===== config.mk =====
export PLATFORM = asap7
export DESIGN_NAME = tia_hsync_counter
export DESIGN_NICKNAME = d
export VERILOG_FILES = /design/src/rtl/tia_hsync_counter.sv
export SDC_FILE = /design/constraint.sdc
export NUM_CORES = 1
export LEC_CHECK = 0
export BUFFER_PORTS_ARGS = -buffer_cell BUFx2_ASAP7_75t_R
export CAP_MARGIN = 20
export CORE_MARGIN = 1.2
export CORE_UTILIZATION = 57
export CORNER = BC
export CTS_CLUSTER_DIAMETER = 40
export CTS_CLUSTER_SIZE = 28
export DETAILED_ROUTE_END_ITERATION = 10
export GPL_TIMING_DRIVEN = 1
export PLACE_DENSITY = 0.84
export REMOVE_ABC_BUFFERS = 1
export SLEW_MARGIN = 20
export SYNTH_ARGS = -nofsm -noshare
export SYNTH_HDL_FRONTEND = slang
export SYNTH_SLANG_ARGS = --single-unit

===== constraint.sdc =====
# times in ps, capacitances in fF
create_clock -name clock -period 216 [get_ports clock]
set_input_delay 21.6 -clock clock [delete_from_list [all_inputs] [get_ports clock]]
set_output_delay 21.6 -clock clock [all_outputs]
set_load 0.5 [all_outputs]

===== src/rtl/tia_hsync_counter.sv =====
// TIA horizontal sync counter: colour-clock prescaler feeding a 6-bit XNOR LFSR,
// with registered active-low strobes decoded from fixed LFSR states.
module tia_hsync_counter #(
   parameter int LINE_STEPS = 57,
   parameter int DIV        = 4
) (
   input  logic       clock,
   input  logic       reset,
   input  logic       rsync,
   input  logic       hmove_latch,
   output logic [5:0] h_state,
   output logic       phi1,
   output logic       phi2,
   output logic       shb_n,
   output logic       shs_n,
   output logic       rhs_n,
   output logic       rcb_n,
   output logic       rhb_n,
   output logic       end_n
);

   localparam int PW = (DIV > 2) ? $clog2(DIV) : 1;

   function automatic logic [5:0] lfsr_next(input logic [5:0] s);
      return {s[4:0], ~(s[5] ^ s[4])};
   endfunction

   // State reached after n advances from 000000; evaluated at elaboration only.
   function automatic logic [5:0] lfsr_pat(input int n);
      logic [5:0] s;
      s = 6'b000000;
      for (int i = 0; i < 63; i++) begin
         if (i < n) begin
            s = lfsr_next(s);
         end else begin
            s = s;
         end
      end
      return s;
   endfunction

   localparam logic [5:0] PAT_LAST     = lfsr_pat(LINE_STEPS - 1);
   localparam logic [5:0] PAT_SHS      = lfsr_pat(4);
   localparam logic [5:0] PAT_RHS      = lfsr_pat(8);
   localparam logic [5:0] PAT_RCB      = lfsr_pat(12);
   localparam logic [5:0] PAT_RHB      = lfsr_pat(16);
   localparam logic [5:0] PAT_RHB_LATE = lfsr_pat(18);
   localparam logic [5:0] PAT_SHB      = lfsr_pat(56);

   logic [PW-1:0] p_r;
   logic [5:0]    lfsr_r;
   logic          hm_r;
   logic          shb_r, shs_r, rhs_r, rcb_r, rhb_r, end_r;

   logic          adv_s;
   logic [5:0]    lfsr_nx_s;
   logic          hm_nx_s;
   logic          shb_nx_s, shs_nx_s, rhs_nx_s, rcb_nx_s, rhb_nx_s, end_nx_s;

   // Next LFSR state, hmove sample and strobe levels for the step about to be entered.
   always_comb begin
      adv_s     = (p_r == PW'(DIV - 1));
      lfsr_nx_s = 6'b000000;
      hm_nx_s   = hm_r;
      if (lfsr_r == PAT_LAST) begin
         lfsr_nx_s = 6'b000000;
      end else begin
         lfsr_nx_s = lfsr_next(lfsr_r);
      end
      if (lfsr_nx_s == PAT_RHB) begin
         hm_nx_s = hmove_latch;
      end else begin
         hm_nx_s = hm_r;
      end
      shs_nx_s = (lfsr_nx_s != PAT_SHS);
      rhs_nx_s = (lfsr_nx_s != PAT_RHS);
      rcb_nx_s = (lfsr_nx_s != PAT_RCB);
      shb_nx_s = (lfsr_nx_s != PAT_SHB);
      end_nx_s = (lfsr_nx_s != PAT_SHB);
      rhb_nx_s = ~(((lfsr_nx_s == PAT_RHB) && !hmove_latch) ||
                   ((lfsr_nx_s == PAT_RHB_LATE) && hm_r));
   end

   // Prescaler; rsync holds it at 0.
   always_ff @(posedge clock or negedge reset) begin
      if (!reset) begin
         p_r <= PW'(0);
      end else if (rsync) begin
         p_r <= PW'(0);
      end else if (p_r == PW'(DIV - 1)) begin
         p_r <= PW'(0);
      end else begin
         p_r <= p_r + PW'(1);
      end
   end

   // LFSR, hmove sample and strobes move together so strobes track h_state exactly.
   always_ff @(posedge clock or negedge reset) begin
      if (!reset) begin
         lfsr_r <= 6'b000000;
         hm_r   <= 1'b0;
         shb_r  <= 1'b1;
         shs_r  <= 1'b1;
         rhs_r  <= 1'b1;
         rcb_r  <= 1'b1;
         rhb_r  <= 1'b1;
         end_r  <= 1'b1;
      end else if (rsync) begin
         lfsr_r <= 6'b000000;
         hm_r   <= hm_r;
         shb_r  <= 1'b1;
         shs_r  <= 1'b1;
         rhs_r  <= 1'b1;
         rcb_r  <= 1'b1;
         rhb_r  <= 1'b1;
         end_r  <= 1'b1;
      end else if (adv_s) begin
         lfsr_r <= lfsr_nx_s;
         hm_r   <= hm_nx_s;
         shb_r  <= shb_nx_s;
         shs_r  <= shs_nx_s;
         rhs_r  <= rhs_nx_s;
         rcb_r  <= rcb_nx_s;
         rhb_r  <= rhb_nx_s;
         end_r  <= end_nx_s;
      end else begin
         lfsr_r <= lfsr_r;
         hm_r   <= hm_r;
         shb_r  <= shb_r;
         shs_r  <= shs_r;
         rhs_r  <= rhs_r;
         rcb_r  <= rcb_r;
         rhb_r  <= rhb_r;
         end_r  <= end_r;
      end
   end

   assign h_state = lfsr_r;
   assign phi1    = (p_r == PW'(0));
   assign phi2    = (p_r == PW'(DIV / 2));
   assign shb_n   = shb_r;
   assign shs_n   = shs_r;
   assign rhs_n   = rhs_r;
   assign rcb_n   = rcb_r;
   assign rhb_n   = rhb_r;
   assign end_n   = end_r;

endmodule


==> results of run 1 <==
-- registers in the layout, summed over array words and instances, names as in the netlist --
| signal | count |
|---|---|
| shb_n | 1 |
| rcb_n | 1 |
| hm_r | 1 |
| h_state | 6 |
| shs_n | 1 |
| rhs_n | 1 |
| p_r | 2 |
| rhb_n | 1 |
-- cell usage after synthesis, drive strengths merged --
master / number / area, µm²
XOR2: 1 / 0.160
OR3: 4 / 0.350
OR2: 5 / 0.467
NAND2: 3 / 0.262
OAI21: 1 / 0.117
OA22: 2 / 0.292
NOR2: 2 / 0.175
AO32: 3 / 0.350
XNOR2: 1 / 0.160
AO22: 2 / 0.262
TIEHI: 1 / 0.0437
AND2: 5 / 0.437
INV: 14 / 0.656
BUF: 1 / 0.0729
DFFASRHQN: 14 / 5.31
OR4: 4 / 0.408
OR5: 4 / 0.467
OA21: 5 / 0.510
NOR3: 1 / 0.160
-- cells by family after synthesis --
| group | count (synthesis) |
|---|---|
| DFF | 14 |
| AOI/OAI and AO/OA | 13 |
| buffers and inverters | 15 |
| xor gates and xnor gates | 2 |
| and+or+nand+nor | 28 |
| other | 1 |
-- worst paths after layout --
| kind | startpoint | to | slack, ps | cells past startpoint |
|---|---|---|---|---|
| worst max-delay path | p_r[1] | phi1 | 68 | 2 |
| worst min-delay path | reset | hm_r | 3 | 2 |
| min in group clock | rsync | h_state[1] | 14 | 3 |
| worst max register to register | h_state[5] | shb_n | 68 | 3 |
| worst min register to register | h_state[1] | h_state[1] | 47 | 1 |
| max in group asynchronous | reset | rhb_n | 183 | 2 |
-- critical path, cell delays in order (launching register included) --
cell,delay (ps)
DFFASRHQNx1,57
AND2x2,25
BUFx2,13
-- layout make-up --
type / count / area, µm² / share of cell area, %
sequential: 14 / 5.31 / 38.6
multi-input combinational: 43 / 4.58 / 33.3
timing repair buffer: 18 / 1.31 / 9.55
tap: 30 / 0.875 / 6.37
inverter: 14 / 0.656 / 4.78
tie: 14 / 0.612 / 4.46
clock buffer: 4 / 0.394 / 2.87
-- metal layers --
metal	part of all wire, %	GRT usage [%]	vias up
M6	0	0	0
M7	0	0	-
M1	-	-	304
M5	3.7	2.20	0
M2	34	12.1	432
M3	50	13.4	54
M4	11	2.23	11
-- stage by stage --
| stage | instance area [µm²] | hold WS, ps | setup slack (ps) |
|---|---|---|---|
| after floorplan | 11.2 | -4.19 | 76.5 |
| after global placement | 13.3 | 27.1 | 73.6 |
| after detailed placement | 13.3 | 27.1 | 70.7 |
| after CTS | 13.7 | 5.43 | 67.5 |
| after global routing | 13.7 | 3.49 | 64.4 |
| final | 13.7 | 3.39 | 67.7 |
-- report_power, final --
group	internal, µW	switching [µW]	total [µW]	leakage [µW]
Combinational	7.12	10.7	17.9	0.00526
Sequential	70.0	2.98	73.0	0.00159
Clock	39.5	32.8	72.3	0.000283
==> results.ini, run 1 <==
[placement]
dp_cells=132
place_congestion=0.473
port_buffers=17
dpl.hpwl_um=164

[synth]
synth-compound-area-share_pct=14.4
synth.distinct_cells=22
synthXorXnorAreaFrac_pct=3.01
synth-simple-area-share_pct=25.6
yosys.area_share.adder_pct=0
yosys_warnings=1
synth_area_um2=10.7
ys_ff_latch=14
syn_area_per_cell_um2=0.146
syn_inst=73
synth_comb_area_leader=simple AND/OR/NAND/NOR gates
seq_area_frac_synth_pct=49.8

[timing]
rsz0062_at_grt=no
max_freq_mhz=6740
clock_skew_ps=2.31
finalHoldViolCount=0
relSlewSlack_pct=83.6
finalSetupViolCount=0
setup-tns-final_ps=0
slew_violations=0
finalCritPeriodShare_pct=68.6
period_minus_slack_ps=148
worst-slew-pin-transition_ps=52.6

[routing]
antenna_left=0
wl_per_cell_um=1.56
drtIter0Drc=1
vias_per_cell=5.85
m4_length_um=24
dr_wl_m3_um=108
vias=801
m2_length_um=72
routed_wl_um=214
drcViolationCount=0
dr.pass1.iters=3

[global_routing]
grt_max_degree=15
grt.total_usage_pct=6.17
overflow=0
grt_pass1_wl_um=348
grt_pass1_vias=801

[finish]
final_core_util_pct=79.5
final_cells=137
layout.cells.most_common=BUFx2
drive_above_1_share_pct=40.2
n_antenna_cell=0
fillers=95
area_delta_synth_final_pct=28.9
fin_nets=112
final_cell_mix=BUFx2, DFFASRHQNx1, TIEHIx1, INVx1

[clock_network]
postCtsResizedCells=0
post-cts-setup-buffers=0
clkTransAtPathRegs_ps=20
clock_sinks=14
cts_tree=done
cts-htree-levels=1
cts-root-buf=BUFx2
clock_path_buffers=2
clock_latency_ps=31
cts_buffers=3
postCtsHoldBufs=1

[critical_path]
worst_setup_path_end_kind=output port
worstSetupPathType=reg -> out
worstPathArrival_ps=127
cp-start-kind=register
crit_fanout=6
required_ps=194

[floorplanning]
start_util_pct=61.7
fp-row-count=15
fp.coreArea_um2=17.3
die_area_um2=45.2
dieHeight_um=6.72
die_w_um=6.72
io_pins=18

[power_and_ir_drop]
total_power_uw=163
peakVddDrop_v=0.00403
p_leak_uw=0.00713
p_per_area_nw_per_um2=11900

[hold_path]
hold_class=in -> async

[job]
drv_cap=0

[run_status]
status=finished, final reports clean

Note: power is estimated with default switching activity, not from simulation.
==> run 2, diff against run 1 <==
Settings changed: CORE_UTILIZATION 57 to 53, PLACE_DENSITY 0.84 to 0.79.
Clock period 216 ps to 140 ps, I/O delays scaled along.
==> run 2 against run 1 <==
Net effect:
- sequential power is 52% higher
- non-clock buffer count is 12 higher
- register-to-register slack worse by 74 ps
- the run now ends with setup timing unresolved
- design area is 7.5% higher
- wire length is 1.4% higher
- total power is 36% higher
- first-iteration DRC count grew to 17 times the previous value
==> results.ini, run 2 (synthesis results as in run 1) <==
[run_status]
status=finished with violations
violations=setup timing

[global_routing]
grt.total_usage_pct=5.69
grt_pass1_vias=810
grt_max_degree=10
grt_pass1_wl_um=348
use_m4_pct=2.23
gr-usage-m3_pct=11.1
grt_util_m2_pct=11.3
overflow=0
busiest_layer=M2

[critical_path]
critPathCapture=hm_r
worst_setup_path_end_kind=register
critPathBufInv=0
required_ps=167
worstSetupPathType=reg -> reg
cp_top_family=simple AND/OR/NAND/NOR gates
slowest_stage=DFFASRHQNx1
slowest_delay_ps=55
crit_fanout=6
crit_cells=3
startpoint=p_r[0]
crit-reg2reg-launch=p_r[0]
worst-r2r-cell-count=3
path_cells=OR5x1, OR4x1, OA21x2
r2r_slack_ps=-6
rr_endpoint=hm_r
cp-start-kind=register
worstPathArrival_ps=173

[power_and_ir_drop]
p_leak_uw=0.00851
peakVddDrop_v=0.00536
p_per_area_nw_per_um2=15100

[job]
drv_cap=0

[floorplanning]
fp-row-count=16
fp.coreArea_um2=19.1
io_pins=18
start_util_pct=55.7
dieHeight_um=6.88
die_w_um=6.88
die_area_um2=47.4

[timing]
period_minus_slack_ps=146
finalSetupViolCount=5
worst-slew-pin-transition_ps=37.9
finalHoldViolCount=0
rsz0062_at_grt=yes
slew_violations=0
finalCritPeriodShare_pct=105
fin_ws_ps=-6.32
setup-tns-final_ps=-17.5
max_freq_mhz=6830
relSlewSlack_pct=88.2
clock_skew_ps=2.07

[clock_network]
clock_path_buffers=2
cts-root-buf=BUFx2
clock_latency_ps=31
cts_buffers=3
clock_sinks=14
clkTransAtPathRegs_ps=17
cts-htree-levels=1
cts_tree=done

[routing]
dr.pass1.iters=2
drcViolationCount=0
dr_wl_m3_um=104
wl_per_cell_um=1.45
antenna_left=0
vias=860
m2_length_um=80
drtIter0Drc=17
routed_wl_um=217
vias_per_cell=5.73
m4_length_um=21

[finish]
fin_nets=124
layout.cells.most_common=BUFx2
regArea_um2=5.31
drive_above_1_share_pct=46.6
final_cell_mix=BUFx2, DFFASRHQNx1, TIEHIx1, INVx1, BUFx3
n_antenna_cell=0
fillers=96
multi_input_area_um2=4.69
final_core_util_pct=77.2
largest_reg_flops=6
area_delta_synth_final_pct=38.6
final_cell_area_um2=14.8

[hold_path]
hold_class=in -> async

[placement]
port_buffers=17
preCtsSetupSlack_ps=-2.72
placed_area_um2=13.9
place_congestion=0.480
dpl.hpwl_um=162

-- run 2: cell types whose count changed in the layout (fill, tap and decap cells not counted), sizes merged --
cell and change:
BUF +11
-- run 2: repair_timing --
item                                    CTS  global route
hold endpoints to repair                 14             0
pin swaps                                 5             0
setup buffers                             3             1
endpoints found under the setup margin    6            13
hold buffers                              3             0
resized for setup                         2             1
-- run 2: cell type report --
cell class,instances,share of cell area (%)
inverters,14,4.44
tie cells,14,4.15
clock buffers,3,1.48
repair buffers,30,15.9
multi-input cells,43,31.8
well taps,32,6.32
flip-flops and latches,14,35.9
-- run 2: worst min path at each step --
stage	from	end	slack, ps	cells past startpoint
after floorplan	reset	rcb_n	-12	0
after global placement	reset	hm_r	19	1
after detailed placement	reset	hm_r	19	1
after CTS	reset	rcb_n	3	3
after global routing	reset	rhb_n	2	3
final	reset	rcb_n	3	3
-- run 2: stage by stage --
stage | total power [µW] | instances | hold WS (ps)
floorplan | 132 | 85 | -11.8
global placement | 147 | 140 | 19.2
detailed placement | 147 | 140 | 19.5
CTS | 223 | 149 | 2.83
global route | 230 | 150 | 1.59
finish | 223 | 150 | 3.07
-- run 2: power breakdown --
part	switching [µW]	internal [µW]	leakage, µW	total, µW
clock	44.3	29.1	0.000130	73.4
sequential	2.93	108	0.00159	111
combinational	20.2	17.8	0.00679	38.1
-- run 2: worst register-to-register path: cells and delay by family, from the launching register on --
| kind | cells | stage delay, ps |
|---|---|---|
| and+or+nand+nor | 2 | 75 |
| DFF | 1 | 55 |
| AOI/OAI and AO/OA | 1 | 13 |
-- run 2: per-layer routing --
metal | part of all wire, % | vias to the layer above
M1 | - | 327
M2 | 37 | 466
M3 | 48 | 53
M4 | 9.7 | 14
M5 | 5.1 | 0
M6 | 0 | 0
M7 | 0 | -
==> run 3, diff against run 2 <==
Settings changed: CORE_MARGIN 1.2 to 1.5.
Clock period 140 ps to 160 ps, I/O delays scaled along.
==> run 3 against run 2 <==
Net effect:
- the flow now finishes without violations
- largest power group unchanged
- non-clock buffer count is 11 lower
- clock skew hardly changed
- die area is 18% higher
- critical path type unchanged
- register-to-register slack better by 20 ps
- design area is 7.3% lower
==> results.ini, run 3 (synthesis results as in run 1) <==
[run_status]
status=finished, final reports clean

[global_routing]
busiest_layer=M2
overflow=0
grt_max_degree=15
grt_pass1_wl_um=347
gr-usage-m3_pct=9.04
use_m4_pct=2.17
grt_pass1_vias=758
grt.total_usage_pct=4.65
grt_util_m2_pct=9.61

[power_and_ir_drop]
peakVddDrop_v=0.00392
switching_share_pct=30.8
p_sw_uw=58.0
p_per_area_nw_per_um2=13800
clockPowerShare_pct=34.5
p_seq_share_pct=52.4
p_leak_uw=0.00702
comb_power_share_pct=13.1
power.internal_uw=130

[floorplanning]
start_util_pct=55.7
fp-row-count=16
io_pins=18
fp.coreArea_um2=19.1
die_w_um=7.48
die_area_um2=56.0
dieHeight_um=7.48

[timing]
finalSetupViolCount=0
worst-slew-pin-transition_ps=52.6
setup-tns-final_ps=0
slew_violations=0
finalHoldViolCount=0
clock_skew_ps=2.04
finalCritPeriodShare_pct=91.6
relSlewSlack_pct=83.6
max_freq_mhz=6820
period_minus_slack_ps=147
hold_slack_ps=10.2
rsz0062_at_grt=no

[critical_path]
crit_fanout=5
required_ps=187
slowest_delay_ps=58
worstPathArrival_ps=173
cp_top_family=simple AND/OR/NAND/NOR gates
slowest_stage=DFFASRHQNx1
worstSetupPathType=reg -> reg
worst_setup_path_end_kind=register
cp-start-kind=register
critPathBufInv=0
path_cells=OR5x1, OR4x1, OA21x2

[finish]
largest_reg_flops=6
fillers=113
layout.cells.most_common=BUFx2
n_antenna_cell=0
fin_nets=113
area_delta_synth_final_pct=28.5
final_cell_mix=BUFx2, DFFASRHQNx1, TIEHIx1, INVx1
drive_above_1_share_pct=40.2

[clock_network]
postCtsResizedCells=0
cts_tree=done
clock_path_buffers=2
clkTransAtPathRegs_ps=18
cts_buffers=3
post-cts-setup-buffers=0
postCtsHoldBufs=1
cts-root-buf=BUFx2
cts-htree-levels=1
clock_sinks=14
clock_latency_ps=30

[routing]
drtIter0Drc=29
wl_per_cell_um=1.50
dr.pass1.iters=2
routed_wl_um=208
m4_length_um=20
antenna_left=0
vias=800
drcViolationCount=0
vias_per_cell=5.76
dr_wl_m3_um=100
m2_length_um=79

[placement]
port_buffers=17
place_congestion=0.529
dpl.hpwl_um=163

[job]
drv_cap=0

[hold_path]
hold_class=in -> reg

-- run 3: cell count changes in the layout (fill, tap and decap cells not counted) --
cell     change
AND2x2       +1
AND2x4       -1
BUFx3       -11
NAND2x1      +1
NAND2x2      -1
-- run 3: per-stage QoR --
| step | cells | total power [µW] | utilization [%] | area [µm²] | setup WS [ps] |
|---|---|---|---|---|---|
| finish | 139 | 188 | 71.6 | 13.7 | 13.5 |
| global route | 139 | 195 | 71.6 | 13.7 | 11.7 |
| CTS | 138 | 188 | 71.2 | 13.6 | 13.9 |
| detailed placement | 134 | 125 | 69.7 | 13.3 | 16.3 |
| global placement | 134 | 125 | 69.7 | 13.3 | 17.4 |
| floorplan | 85 | 115 | - | 11.2 | 20.5 |
-- run 3: power groups by stage --
| stage | Clock [µW] | Combinational (µW) | Sequential [µW] |
|---|---|---|---|
| 6_report | 65.0 | 24.6 | 98.7 |
| 5_1_grt | 70.1 | 26.1 | 98.8 |
| 4_1_cts | 65.4 | 24.1 | 98.7 |
| 3_5_place_dp | 0 | 23.5 | 101 |
| 3_3_place_gp | 0 | 23.4 | 101 |
| 2_1_floorplan | 0 | 14.3 | 101 |
-- run 3: metal layers --
| layer | vias up | part of all wire (%) |
|---|---|---|
| M1 | 305 | - |
| M4 | 9 | 9.6 |
| M7 | - | 0 |
| M2 | 439 | 38 |
| M5 | 0 | 3.4 |
| M6 | 0 | 0 |
| M3 | 47 | 48 |
-- run 3: final cells by class --
cell class,count,area (µm²),share of cell area [%]
clock buffers,3,0.219,1.60
well taps,32,0.933,6.82
multi-input cells,43,4.58,33.4
inverters,14,0.656,4.79
repair buffers,19,1.39,10.1
tie cells,14,0.612,4.47
flip-flops and latches,14,5.31,38.8
-- run 3: final timing paths --
check / from / end / slack, ps / cells past startpoint
max: h_state[5] / shb_n / 13 / 3
min: rsync / h_state[1] / 10 / 3
max reg2reg: h_state[5] / shb_n / 13 / 3
min reg2reg: h_state[1] / h_state[1] / 48 / 1
max in group asynchronous: reset / rhb_n / 119 / 3
min in group asynchronous: reset / h_state[5] / 12 / 3
-- run 3: worst min-delay path: stages --
cell	delay, ps
BUFx2	15
OR4x1	15
OAI21x1	7
